==> src/rtl/spart_mem_arbiter.sv <==
// Round-robin arbiter sharing the SPART memory port between I$ and D$.
// One transaction in flight, registered outputs, optional watchdog.
module spart_mem_arbiter #(
  parameter int ADDR_W  = 28,
  parameter int DATA_W  = 32,
  parameter int TIMEOUT = 1024,
  parameter logic [DATA_W-1:0] ERR_DATA = DATA_W'(32'hDEAD_BEEF)
) (
  input  logic              clk,
  input  logic              rst,
  input  logic [ADDR_W-1:0] req0_addr,
  input  logic [DATA_W-1:0] req0_wr_data,
  input  logic              req0_rw,
  input  logic              req0_valid,
  output logic              req0_ready,
  output logic [DATA_W-1:0] req0_rd_data,
  output logic              req0_err,
  input  logic [ADDR_W-1:0] req1_addr,
  input  logic [DATA_W-1:0] req1_wr_data,
  input  logic              req1_rw,
  input  logic              req1_valid,
  output logic              req1_ready,
  output logic [DATA_W-1:0] req1_rd_data,
  output logic              req1_err,
  output logic [ADDR_W-1:0] mem_addr,
  output logic [DATA_W-1:0] io_wr_data,
  output logic              io_rw_data,
  output logic              io_valid_data,
  input  logic              io_ready_data,
  input  logic [DATA_W-1:0] io_rd_data,
  output logic              busy,
  output logic              grant_id
);

  localparam int CW = (TIMEOUT > 1) ? $clog2(TIMEOUT) : 1;

  typedef enum logic [1:0] {
    S_IDLE, S_ISSUE, S_WAIT, S_RESP
  } state_t;

  state_t          state, state_n;
  logic            last_grant;
  logic            pick;
  logic            tmo;
  logic            done;
  logic [CW-1:0]   cnt;
  logic [DATA_W-1:0] resp_data;

  // A tie goes to whoever was not served last.
  assign pick = req1_valid & (~req0_valid | ~last_grant);
  assign tmo  = (TIMEOUT != 0) && (cnt == CW'(TIMEOUT - 1));
  assign done = io_ready_data | tmo;
  assign resp_data = io_ready_data ? io_rd_data : ERR_DATA;

  always_ff @(posedge clk or posedge rst) begin
    if (rst) state <= S_IDLE;
    else     state <= state_n;
  end

  always_comb begin
    state_n = state;
    unique case (state)
      S_IDLE:  if (req0_valid | req1_valid) state_n = S_ISSUE;
      S_ISSUE: state_n = S_WAIT;
      S_WAIT:  if (done) state_n = S_RESP;
      S_RESP:  state_n = S_IDLE;
      default: state_n = S_IDLE;
    endcase
  end

  always_ff @(posedge clk or posedge rst) begin
    if (rst) begin
      last_grant    <= 1'b1;
      grant_id      <= 1'b0;
      cnt           <= '0;
      mem_addr      <= '0;
      io_wr_data    <= '0;
      io_rw_data    <= 1'b0;
      io_valid_data <= 1'b0;
      busy          <= 1'b0;
      req0_ready    <= 1'b0;
      req0_rd_data  <= '0;
      req0_err      <= 1'b0;
      req1_ready    <= 1'b0;
      req1_rd_data  <= '0;
      req1_err      <= 1'b0;
    end else begin
      req0_ready <= 1'b0;
      req1_ready <= 1'b0;
      busy       <= (state_n != S_IDLE);
      unique case (state)
        S_IDLE: begin
          if (req0_valid | req1_valid) begin
            grant_id      <= pick;
            last_grant    <= pick;
            mem_addr      <= pick ? req1_addr : req0_addr;
            io_wr_data    <= pick ? req1_wr_data : req0_wr_data;
            io_rw_data    <= pick ? req1_rw : req0_rw;
            io_valid_data <= 1'b1;
          end
        end
        S_ISSUE: cnt <= '0;
        S_WAIT: begin
          cnt <= cnt + 1'b1;
          if (done) begin
            io_valid_data <= 1'b0;
            if (grant_id) begin
              req1_ready   <= 1'b1;
              req1_rd_data <= resp_data;
              req1_err     <= ~io_ready_data;
            end else begin
              req0_ready   <= 1'b1;
              req0_rd_data <= resp_data;
              req0_err     <= ~io_ready_data;
            end
          end
        end
        S_RESP: ;
        default: ;
      endcase
    end
  end

endmodule

==> config.mk <==
export PLATFORM = ihp-sg13g2
export DESIGN_NAME = spart_mem_arbiter
export DESIGN_NICKNAME = d
export VERILOG_FILES = /design/src/rtl/spart_mem_arbiter.sv
export SDC_FILE = /design/constraint.sdc
export NUM_CORES = 1
export LEC_CHECK = 0
export ABC_CLOCK_PERIOD_IN_PS = 3100
export BUFFER_PORTS_ARGS = -buffer_cell sg13g2_buf_4
export CORE_MARGIN = 20
export CORE_UTILIZATION = 51
export CTS_CLUSTER_SIZE = 7
export DETAILED_ROUTE_END_ITERATION = 10
export GPL_ROUTABILITY_DRIVEN = 0
export HOLD_SLACK_MARGIN = 0.08
export PLACE_DENSITY = 0.79
export RECOVER_POWER = 100
export SYNTH_ARGS = -nofsm -noshare
export SYNTH_HDL_FRONTEND = slang
export SYNTH_SLANG_ARGS = --single-unit
export TNS_END_PERCENT = 5
==> constraint.sdc <==
create_clock -name clk -period 3.1 [get_ports clk]
set_input_delay 0.155 -clock clk [delete_from_list [all_inputs] [get_ports clk]]
set_output_delay 0.155 -clock clk [all_outputs]
set_load 0.05 [all_outputs]
* Word level (Yosys, flattened, before mapping) *
Index checks and enable logic that the tools add are counted.

operators by class
  add/subtract/negate cells = 1
  equal/unequal tests = 6
  mux-type cells = 17
  bitwise logic cells = 8
  reduce and logical (&&, ||, !) cells = 8

operators with widths
  operator                                              count
  two-way mux 32 bit                                    2
  two-way mux 28 bit                                    1
  one-hot mux 10 bit (2 select lines)                   1
  adder 10 x 1 -> 10 bit (second input constant)        1
  equality test 10 bit (second input constant)          1
  two-way mux 1 bit                                     9
  AND reduction 3 bit                                   3
  one-hot mux 2 bit (4 select lines)                    1
  nonzero test 2 bit                                    3
  equality test 2 bit (second input constant)           2
  two-way mux 2 bit                                     2
  != test 2 bit (second input constant)                 2
  NOT 1 bit                                             4
  OR 1 bit                                              3
  equality test 2 x 1 -> 1 bit (second input constant)  1
  zero test 2 bit                                       1
  one-hot mux 1 bit (2 select lines)                    1
  AND reduction 2 bit                                   1
  AND 1 bit                                             1

storage, ports and cells
  register bits = 145
  bits of input ports = 159
  output and inout bits = 132
  logic and storage cells = 55

* Longest topological paths before layout *
Gate-level depths: netlist of run 1.

  depth in word-level cells = 5
  gate-level depth with buffers = 8
  gate-level depth less buffers = 4

* Worst setup path before layout of run 1 *
Ideal clock, no wire load.

  path kind = reg2reg
  from = register grant_id
  to = register req1_rd_data[4]
  library setup time = 120 ps
  arrival = 1,033 ps
  required time = 2,980 ps
  path slack = 1,948 ps
  stages on the path, launching flop included = 8
  path buffers = 3
  clock period less this slack = 1,152 ps
  cell sequence = dfrbpq_1 > buf_1 > nand3b_1 > buf_1 > buf_1 > nand2_1 > o21ai_1 > a21o_1

between the ends
  cells in the longest elaborated chain, start to end = 1

ends and longest elaborated chain
  what                                  line  text
  start, declared                       32    output logic grant_id
  start signal, assigned                94    grant_id <= pick;
  AND reduction 3 bit (no source line)  -
  end signal, assigned                  109   req1_rd_data <= resp_data;
  end, declared                         23    output logic [DATA_W-1:0] req1_rd_data,

Every way passes these cells.
A chain may end at the register's enable or synchronous reset.

* Final worst setup path of run 1 *
  from = register state[1]
  to = register req0_rd_data[3]

between the ends
  cells in the longest elaborated chain, start to end = 2

ends and longest elaborated chain
  what                                  line  text
  start, declared                       41    state_t state, state_n;
  start signal, assigned                57    else state <= state_n;
  equality test 2 bit                   91    unique case (state)
  AND reduction 3 bit (no source line)  -
  end signal, assigned                  113   req0_rd_data <= resp_data;
  end, declared                         16    output logic [DATA_W-1:0] req0_rd_data,

Every way passes these cells.

==> impl_metrics.yaml, run 1 <==
cells_and_area:
  antenna_cells: 0
  fin_area_um2: 19030
  final_net_count: 1242
  area_delta_synth_final_pct: 47.69
  layout-drive-gt1-share: 0.1880
clocking:
  cts.htree.levels: 5
  cts_tree: "built"
  clockRootBuffer: "buf_8"
  clkTransAtPathRegs_ns: 0.03
  clkSinkCount: 145
  postCtsSetupBuffers: 0
  clock_latency_ns: 0.37
  cts-resized-gates: 0
  clock_path_buffers: 3
  cts_made_buffers: 49
critical_path:
  crit_arrival_ns: 2.34
  cp_slowest_cell: "dlygate4sd3_1"
  cp.required_ns: 3.35
  worst-path-buf-inv: 3
  critPathMaxFanout: 8
  rrSetupSlack_ns: 1.01
  path_cells: "nand2b_1 -> nor3_1 -> nand2_1 -> buf_1 -> buf_1 -> a221oi_1 -> dlygate4sd3_1"
  regToRegStartpoint: "state[1]$_DFF_PP0_"
  worst-setup-path-type: "reg -> reg"
  crit_top_cell: "buf_1"
  crit_path_max_incr_delay_ns: 0.41
  r2r-end: "req0_rd_data[3]$_DFFE_PP0P_"
  endpoint_kind: "register"
  crit_path_start_kind: "register"
  crit_family: "simple AND/OR/NAND/NOR gates"
  reg2reg_depth: 7
floorplanning:
  core_um2: 24550
  dieWidth_um: 199.0
  die_area_um2: 39580
  io_pins: 291
  die_h_um: 199.0
  start_util: 0.5249
  tap_cells: 0
  num_rows: 41
detailed_routing:
  routed_wl_um: 36760
  drtIter0Drc: 422
  vias: 6656
  via_per_inst: 6.073
  drt-wirelength-per-cell_um: 33.54
  drtAntennaViolNets: 0
  dr.pass1.iters: 4
  post-route-drc-count: 0
sta:
  skew_ns: 0.005935
  hold_viol_final: 0
  setup_viol: 0
  rsz0062_at_grt: "false"
  fmax_ghz: 0.4787
  relSlewSlack: 0.7787
  setup_tns_ns: 0
  worst_pin_slew_ns: 0.5549
  worst_slack_ns: 1.011
  min_period_ns: 2.089
  hold-worst-slack_ns: 0.09496
  period_share: 0.6739
  final_max_slew_viol_count: 0
  drv_fanout: 1
yosys:
  synth_area_um2: 12890
  synth.largest_area_cell: "dfrbpq_1"
  synthFlopType: "dfrbpq_1"
  ys_seq_area_frac: 0.5513
  synth_comb_area_leader: "multiplexers"
  synth_area_per_cell_um2: 20.55
  postSynthCellCount: 627
  synth_cell_types: 27
  synth_largest_type_area_fraction: 0.5513
  synth_simple_gate_area_share: 0.1149
  synth_xor_area_frac: 0
  synth_nets: 786
  ys_top_cells_by_area: "dfrbpq_1 55%, mux2_1 18%, nor2_1 5.7%"
  synth-compound-area-share: 0.1029
  ys_ff_latch: 145
  yosysWarnings: 1
  synth_mux_area_frac: 0.1776
grt:
  grt_pass1_vias: 7020
  grt_pass1_wl_um: 54080
  grt_start_max_net_pins: 17
  grt_usage: 0.1216
  antenna_found_initial: 0
  grt-ovfl-total: 0
placed_design:
  portBuffers: 290
  place_ws_ns: 1.328
  placed_area_um2: 17070
  hpwl_um: 27420
power:
  ir_drop_mv: 6.713
  power_density_nw_per_um2: 499.0
  power.total_mw: 9.497
  p_leak_nw: 550.4
min_path:
  hold_end: "io_wr_data[14]$_DFFE_PP0P_"
  min_from: "req1_wr_data[14]"
  holdPathStages: 3
  hold_path.class: "in -> reg"
job:
  drv_cap: 0
status:
  status: "finished, violations left"
  violations: "fanout limit"
## cells in the final DEF, fill, tap and decap left out, types with 2 or more instances in the layout
cell / netlist / final
dfrbpq_1: 145 / 145
nor3_1: 3 / 5
dlygate4sd2_1: 0 / 2
buf_4: 1 / 155
nand2_1: 25 / 26
nor2_1: 102 / 102
a21oi_1: 26 / 27
a21o_1: 17 / 17
nand2b_1: 5 / 5
nand3_1: 6 / 6
and3_1: 3 / 3
mux2_1: 125 / 125
buf_16: 5 / 16
dlygate4sd3_1: 0 / 84
buf_1: 28 / 215
nor2b_1: 28 / 28
buf_8: 2 / 33
o21ai_1: 18 / 18
inv_1: 11 / 26
and2_1: 4 / 4
a221oi_1: 48 / 48
nand3b_1: 3 / 3
## flip-flops by register name, indices dropped and copies added, names as in the netlist
register	flops
grant_id	1
cnt	10
req0_rd_data	32
req1_ready	1
req0_ready	1
req0_err	1
io_rw_data	1
io_valid_data	1
req1_rd_data	32
state	2
busy	1
req1_err	1
mem_addr	28
io_wr_data	32
last_grant	1
## logic make-up after synthesis
kind of cell / Yosys count
flip-flops: 145
multiplexers: 126
buffers and inverters: 62
AO/OA/AOI/OAI: 110
AND/OR/NAND/NOR: 184
## per-stage QoR
stage                     instances  utilization
after floorplan                 627            -
after global placement          948       0.6952
after detailed placement        948       0.6952
after CTS                      1093       0.8137
after global routing           1096       0.7752
final                          1096       0.7752
## worst max-delay path by stage
stage	startpoint	end	slack [ns]	cells past startpoint
floorplan	rst	busy$_DFF_PP0_	0.26	1
global placement	req0_valid	mem_addr[0]$_DFFE_PP0P_	1.45	7
detailed placement	state[1]$_DFF_PP0_	req0_rd_data[28]$_DFFE_PP0P_	1.33	8
CTS	state[1]$_DFF_PP0_	req0_rd_data[3]$_DFFE_PP0P_	1.09	8
global route	state[1]$_DFF_PP0_	req0_rd_data[3]$_DFFE_PP0P_	0.83	7
finish	state[1]$_DFF_PP0_	req0_rd_data[3]$_DFFE_PP0P_	1.01	7
## routing by layer
metal | GRT usage | up-vias | wire length (µm)
Metal5 | 0 | - | 0
Metal4 | 0.001471 | 0 | 886
Metal3 | 0.1935 | 186 | 17020
Metal2 | 0.3037 | 3206 | 18850
Metal1 | - | 3264 | -
## cell usage after synthesis (2+ instances only)
cell type and number:
dfrbpq_1 145, mux2_1 125, nor2_1 102, a221oi_1 48, buf_1 28, nor2b_1 28, a21oi_1 26, nand2_1 25
o21ai_1 18, a21o_1 17, buf_2 15, inv_1 11, nand3_1 6, buf_16 5, nand2b_1 5, and2_1 4
and3_1 3, nand3b_1 3, nor3_1 3, buf_8 2, nor3_2 2
## area by class of cell
type,count,area [µm²]
Sequential cell,145,7103
Clock buffer,49,1504
Inverter,11,59.88
Timing Repair Buffer,456,5211
Clock inverter,15,81.65
Multi-Input combinational cell,420,5071
Fill cell,884,5518
## worst register-to-register path, stage by stage (launching register included)
cell,delay [ns]
dfrbpq_1,0.23
nand2b_1,0.21
nor3_1,0.33
nand2_1,0.27
buf_1,0.17
buf_1,0.15
a221oi_1,0.19
dlygate4sd3_1,0.41
## report_power, final
group / switching, mW / internal, mW
Combinational: 2.21 / 1.09
Clock: 0.669 / 1.54
Sequential: 0.368 / 3.62
## timing repair
action                     in CTS  in global routing
hold endpoints to repair       88                  2
setup endpoints to repair       0                  0
hold buffers                   81                  3
Power figures use the tool's default switching activity.
==> inputs of run 2 (changes only) <==
--- a/config.mk
+++ b/config.mk
@@ -5,15 +5,15 @@
 export SDC_FILE = /design/constraint.sdc
 export NUM_CORES = 1
 export LEC_CHECK = 0
-export ABC_CLOCK_PERIOD_IN_PS = 3100
+export ABC_CLOCK_PERIOD_IN_PS = 1900
 export BUFFER_PORTS_ARGS = -buffer_cell sg13g2_buf_4
 export CORE_MARGIN = 20
-export CORE_UTILIZATION = 51
+export CORE_UTILIZATION = 46
 export CTS_CLUSTER_SIZE = 7
 export DETAILED_ROUTE_END_ITERATION = 10
 export GPL_ROUTABILITY_DRIVEN = 0
 export HOLD_SLACK_MARGIN = 0.08
-export PLACE_DENSITY = 0.79
+export PLACE_DENSITY = 0.75
 export RECOVER_POWER = 100
 export SYNTH_ARGS = -nofsm -noshare
 export SYNTH_HDL_FRONTEND = slang
==> constraint.sdc (replaced) <==
create_clock -name clk -period 1.9 [get_ports clk]
set_input_delay 0.095 -clock clk [delete_from_list [all_inputs] [get_ports clk]]
set_output_delay 0.095 -clock clk [all_outputs]
set_load 0.05 [all_outputs]
==> run 2 against run 1 <==
The flow still finishes with violations (fanout limit). Highest routed layer is now Metal5. Die area increased by 8.6%. Register-to-register slack worse by 0.76 ns. Combinational power is 71% higher. Setup slack worse by 0.81 ns. Critical path type is now in -> reg. Total power grew 67%. Core utilization decreased by 2.5 points. Clock-buffer cell count stayed put.
==> impl_metrics.yaml, run 2 (synthesized netlist as in run 1, its figures left out) <==
clocking:
  cts_tree: "built"
  cts.htree.levels: 5
  clock_path_buffers: 3
  cts-resized-gates: 0
  clockRootBuffer: "buf_8"
  cts_made_buffers: 49
  clkSinkCount: 145
  clkTransAtPathRegs_ns: 0.03
  clock_latency_ns: 0.37
cells_and_area:
  num-fill-cells: 999
  instances_no_fill: 1183
  utilization: 0.7505
  layout-drive-gt1-share: 0.1860
  area_delta_synth_final_pct: 58.14
  final_common_cell: "buf_1"
  fin_area_um2: 20380
  largest_registers: "io_wr_data x32, req0_rd_data x32, req1_rd_data x32"
  antenna_cells: 0
  ff_latch_area_um2: 7103
  final_cell_mix: "216 x buf_1, 159 x buf_4, 157 x dlygate4sd3_1"
  multi_input_area_um2: 5079
  final_net_count: 1329
placed_design:
  placed_area_um2: 17210
  hpwl_um: 27370
  place_ws_ns: 0.3192
  dp.cells: 960
  portBuffers: 290
status:
  status: "finished, violations left"
  violations: "fanout limit"
job:
  drv_cap: 0
critical_path:
  critPathMaxFanout: 8
  path_cells: "dlygate4sd3_1 -> dlygate4sd2_1 -> o21ai_1 -> buf_1 -> buf_2 -> buf_2 -> mux2_1 -> dlygate4sd3_1 -> mux2_1"
  crit_arrival_ns: 1.93
  endpoint_kind: "register"
  crit_family: "buffers and inverters"
  cp.required_ns: 2.14
  crit_path_start_kind: "input port"
  worst-setup-path-type: "in -> reg"
  crit_path_max_incr_delay_ns: 0.39
  worst-path-buf-inv: 6
  cp_slowest_cell: "dlygate4sd3_1"
power:
  power_density_nw_per_um2: 777.2
  ir_drop_mv: 7.008
  p_leak_nw: 658.2
detailed_routing:
  routed_wl_um: 39770
  dr.pass1.iters: 4
  drtAntennaViolNets: 0
  drt-wirelength-per-cell_um: 33.62
  vias: 7001
  drtIter0Drc: 430
  post-route-drc-count: 0
  via_per_inst: 5.918
grt:
  grt_start_max_net_pins: 17
  grt_usage: 0.1225
  grt-ovfl-total: 0
  grt_pass1_wl_um: 59100
  grt_pass1_vias: 7527
  antenna_found_initial: 0
floorplanning:
  start_util: 0.4746
  tap_cells: 0
  die_area_um2: 43000
  io_pins: 291
  dieWidth_um: 207.4
  core_um2: 27150
  die_h_um: 207.4
  num_rows: 43
sta:
  relSlewSlack: 0.8382
  period_share: 0.8916
  worst_slack_ns: 0.2059
  final_max_slew_viol_count: 0
  skew_ns: 0.006325
  setup_viol: 0
  setup_tns_ns: 0
  drv_fanout: 1
  rsz0062_at_grt: "false"
  min_period_ns: 1.694
  worst_pin_slew_ns: 0.4056
  fmax_ghz: 0.5903
  hold_viol_final: 0
min_path:
  hold_path.class: "in -> reg"
[run 2: tightest hold or removal path, stage by stage]
cell and delay, ns:
buf_4 0.06, nor2_1 0.09, nor2b_1 0.14, mux2_1 0.12
[run 2: path summary, 6_finish.rpt]
path,cells after the start,slack [ns],endpoint,from
setup / recovery,9,0.21,io_wr_data[4]$_DFFE_PP0P_,req1_valid
hold / removal,4,0.21,io_wr_data[31]$_DFFE_PP0P_,req0_valid
setup reg to reg,6,0.25,req1_rd_data[0]$_DFFE_PP0P_,state[1]$_DFF_PP0_
hold reg to reg,2,0.29,req1_err$_DFFE_PP0P_,req1_err$_DFFE_PP0P_
max in group asynchronous,5,0.91,req1_rd_data[8]$_DFFE_PP0P_,rst
min in group asynchronous,3,0.43,mem_addr[12]$_DFFE_PP0P_,rst
[run 2: where the power goes]
part           total, mW  internal (mW)  switching [mW]
logic               5.63           1.94            3.69
clock network       3.65           2.52            1.13
registers           6.56           5.91           0.648
total               15.8           10.4            5.47
[run 2: per-layer routing]
| metal | wire length, µm | track usage | up-vias |
|---|---|---|---|
| Metal1 | - | - | 3453 |
| Metal2 | 20120 | 0.2992 | 3383 |
| Metal3 | 18810 | 0.2000 | 163 |
| Metal4 | 834 | 0.001462 | 2 |
| Metal5 | 7 | 0 | - |
[run 2: final cells by class]
type	count	share of cell area
Timing Repair Buffer	543	0.3214
Multi-Input combinational cell	420	0.2492
Inverter	11	0.002938
Sequential cell	145	0.3486
Clock buffer	49	0.07381
Clock inverter	15	0.004007
[run 2: metrics by stage]
step           hold slack [ns]  total power, mW
2_1_floorplan           0.2411            10.14
3_3_place_gp            0.2990            12.38
3_5_place_dp            0.2956            12.58
4_1_cts                 0.1182            16.51
5_1_grt                 0.2201            16.42
6_report                0.2148            15.84
[run 2: timing repair]
| action | CTS | global route |
|---|---|---|
| setup buffers | 0 | 2 |
| setup endpoints to repair | 0 | 17 |
| hold buffers | 157 | 0 |
| endpoints found under the hold margin | 127 | 0 |
==> inputs of run 3 (changes only) <==
--- a/config.mk
+++ b/config.mk
@@ -5,15 +5,15 @@
 export SDC_FILE = /design/constraint.sdc
 export NUM_CORES = 1
 export LEC_CHECK = 0
-export ABC_CLOCK_PERIOD_IN_PS = 1900
+export ABC_CLOCK_PERIOD_IN_PS = 2200
 export BUFFER_PORTS_ARGS = -buffer_cell sg13g2_buf_4
 export CORE_MARGIN = 20
-export CORE_UTILIZATION = 46
+export CORE_UTILIZATION = 55
 export CTS_CLUSTER_SIZE = 7
 export DETAILED_ROUTE_END_ITERATION = 10
 export GPL_ROUTABILITY_DRIVEN = 0
 export HOLD_SLACK_MARGIN = 0.08
-export PLACE_DENSITY = 0.75
+export PLACE_DENSITY = 0.84
 export RECOVER_POWER = 100
 export SYNTH_ARGS = -nofsm -noshare
 export SYNTH_HDL_FRONTEND = slang
==> constraint.sdc (replaced) <==
create_clock -name clk -period 2.2 [get_ports clk]
set_input_delay 0.11 -clock clk [delete_from_list [all_inputs] [get_ports clk]]
set_output_delay 0.11 -clock clk [all_outputs]
set_load 0.05 [all_outputs]
==> run 3 against run 2 <==
The flow still finishes with violations (fanout limit). First-iteration DRC count is 60% higher. Combinational power shrank 9.8%. Total power fell by 11%. Die area shrank 13%. Design area fell by 0.51%. Flip-flop and latch count unchanged. Critical path depth fell by 3. Clock skew rose by 0.010 ns. Non-clock buffer count decreased by 8. Critical path type is now reg -> reg. Critical endpoint is now io_wr_data[21]$_DFFE_PP0P_. Largest cell class unchanged.
==> impl_metrics.yaml, run 3 (synthesized netlist as in run 1, its figures left out) <==
critical_path:
  critPathMaxFanout: 8
  regToRegStartpoint: "last_grant$_DFFE_PP1P_"
  crit_arrival_ns: 2.22
  cp.required_ns: 2.44
  endpoint_kind: "register"
  crit_start: "last_grant$_DFFE_PP1P_"
  rrSetupSlack_ns: 0.22
  reg2reg_depth: 6
  worst-setup-path-type: "reg -> reg"
  crit_path_start_kind: "register"
  r2r-end: "io_wr_data[21]$_DFFE_PP0P_"
grt:
  grt-ovfl-total: 0
  grt_start_max_net_pins: 17
  grt_usage: 0.1727
  grt_pass1_vias: 8096
  antenna_found_initial: 0
  grt_pass1_wl_um: 69670
floorplanning:
  start_util: 0.5726
  die_area_um2: 37270
  tap_cells: 0
  dieWidth_um: 193.1
  num_rows: 39
  io_pins: 291
  core_um2: 22500
  die_h_um: 193.1
clocking:
  clkSinkCount: 145
  cts_tree: "built"
  cts.htree.levels: 5
  cts_made_buffers: 49
  clock_path_buffers: 3
  clockRootBuffer: "buf_8"
  postCtsSetupBuffers: 0
  clock_latency_ns: 0.37
  clkTransAtPathRegs_ns: 0.03
sta:
  drv_fanout: 1
  period_share: 0.8990
  hold_viol_final: 0
  skew_ns: 0.01655
  setup_tns_ns: 0
  worst_pin_slew_ns: 0.4706
  fmax_ghz: 0.5056
  final_max_slew_viol_count: 0
  min_period_ns: 1.978
  relSlewSlack: 0.8123
  setup_viol: 0
  hold-worst-slack_ns: 0.1378
  rsz0062_at_grt: "false"
job:
  drv_cap: 0
power:
  p_leak_nw: 406.8
  power_density_nw_per_um2: 692.7
  ir_drop_mv: 63.65
detailed_routing:
  drt-wirelength-per-cell_um: 41.37
  post-route-drc-count: 0
  drtIter0Drc: 689
  drtAntennaViolNets: 0
  routed_wl_um: 48610
  vias: 7917
  via_per_inst: 6.738
  dr.pass1.iters: 5
min_path:
  hold_end: "req0_rd_data[19]$_DFFE_PP0P_"
  min_from: "io_ready_data"
  holdPathStages: 4
  hold_path.class: "in -> reg"
placed_design:
  hpwl_um: 27210
  portBuffers: 290
  dp.cells: 954
  placed_area_um2: 17130
status:
  status: "finished, violations left"
  violations: "fanout limit"
cells_and_area:
  multi_input_area_um2: 5079
  instances_no_fill: 1175
  num-fill-cells: 472
  layout-drive-gt1-share: 0.1770
  antenna_cells: 0
  fin_area_um2: 20270
  ff_latch_area_um2: 7103
  final_net_count: 1321
  largest_registers: "io_wr_data x32, req0_rd_data x32, req1_rd_data x32"
  final_cell_mix: "221 x buf_1, 157 x dlygate4sd3_1, 156 x buf_4"
  final_common_cell: "buf_1"
  area_delta_synth_final_pct: 57.34
==> run 3: cell types whose count changed in the layout (fill, tap and decap cells not counted) <==
cell           previous run  this run
buf_2                     9         0
buf_4                   159       156
dlygate4sd2_1             2         1
buf_1                   216       221
==> run 3: worst max-delay path by stage <==
stage / slack, ns / to
6_report: 0.22 / io_wr_data[21]$_DFFE_PP0P_
5_1_grt: 0.16 / io_wr_data[21]$_DFFE_PP0P_
4_1_cts: 0.52 / mem_addr[0]$_DFFE_PP0P_
3_5_place_dp: 0.66 / req1_rd_data[10]$_DFFE_PP0P_
3_3_place_gp: 0.77 / last_grant$_DFFE_PP1P_
2_1_floorplan: 0.62 / busy$_DFF_PP0_
==> run 3: routing by layer <==
| metal | wire length (µm) | up-vias | global-route usage |
|---|---|---|---|
| Metal4 | 3629 | 6 | 0.02303 |
| Metal2 | 23360 | 4014 | 0.4246 |
| Metal5 | 27 | - | 0 |
| Metal1 | - | 3421 | - |
| Metal3 | 21590 | 476 | 0.2635 |
==> run 3: area by class of cell <==
class | instances | share of cell area
multi-input cells | 420 | 0.2505
flip-flops and latches | 145 | 0.3504
clock inverters | 15 | 0.004027
repair buffers | 535 | 0.3180
inverters | 11 | 0.002953
clock buffers | 49 | 0.07419
==> run 3: what timing repair did <==
| item | 4_1_cts | 5_1_grt |
|---|---|---|
| hold endpoints to repair | 127 | 0 |
| resized for setup | 0 | 0 |
| hold buffers | 157 | 0 |
==> run 3: worst max-delay path, stage by stage, from the launching register on <==
cell and delay (ns):
dfrbpq_1 0.19, o21ai_1 0.29, buf_1 0.28, buf_1 0.30, mux2_1 0.25, dlygate4sd3_1 0.41
mux2_1 0.12
==> run 3: metrics by stage <==
step | power [mW] | setup WS [ns] | util
final | 14.04 | 0.2223 | 0.9010
after global routing | 14.42 | 0.1586 | 0.9010
after CTS | 14.24 | 0.5165 | 0.9457
after global placement | 10.65 | 0.7697 | 0.7613
after floorplan | 8.759 | 0.6196 | -
after detailed placement | 10.82 | 0.6572 | 0.7613
==> run 3: report_power, final <==
| group | total, mW | switching [mW] | internal, mW |
|---|---|---|---|
| clock network | 3.22 | 1.04 | 2.18 |
| registers | 5.75 | 0.646 | 5.10 |
| logic | 5.08 | 3.41 | 1.67 |
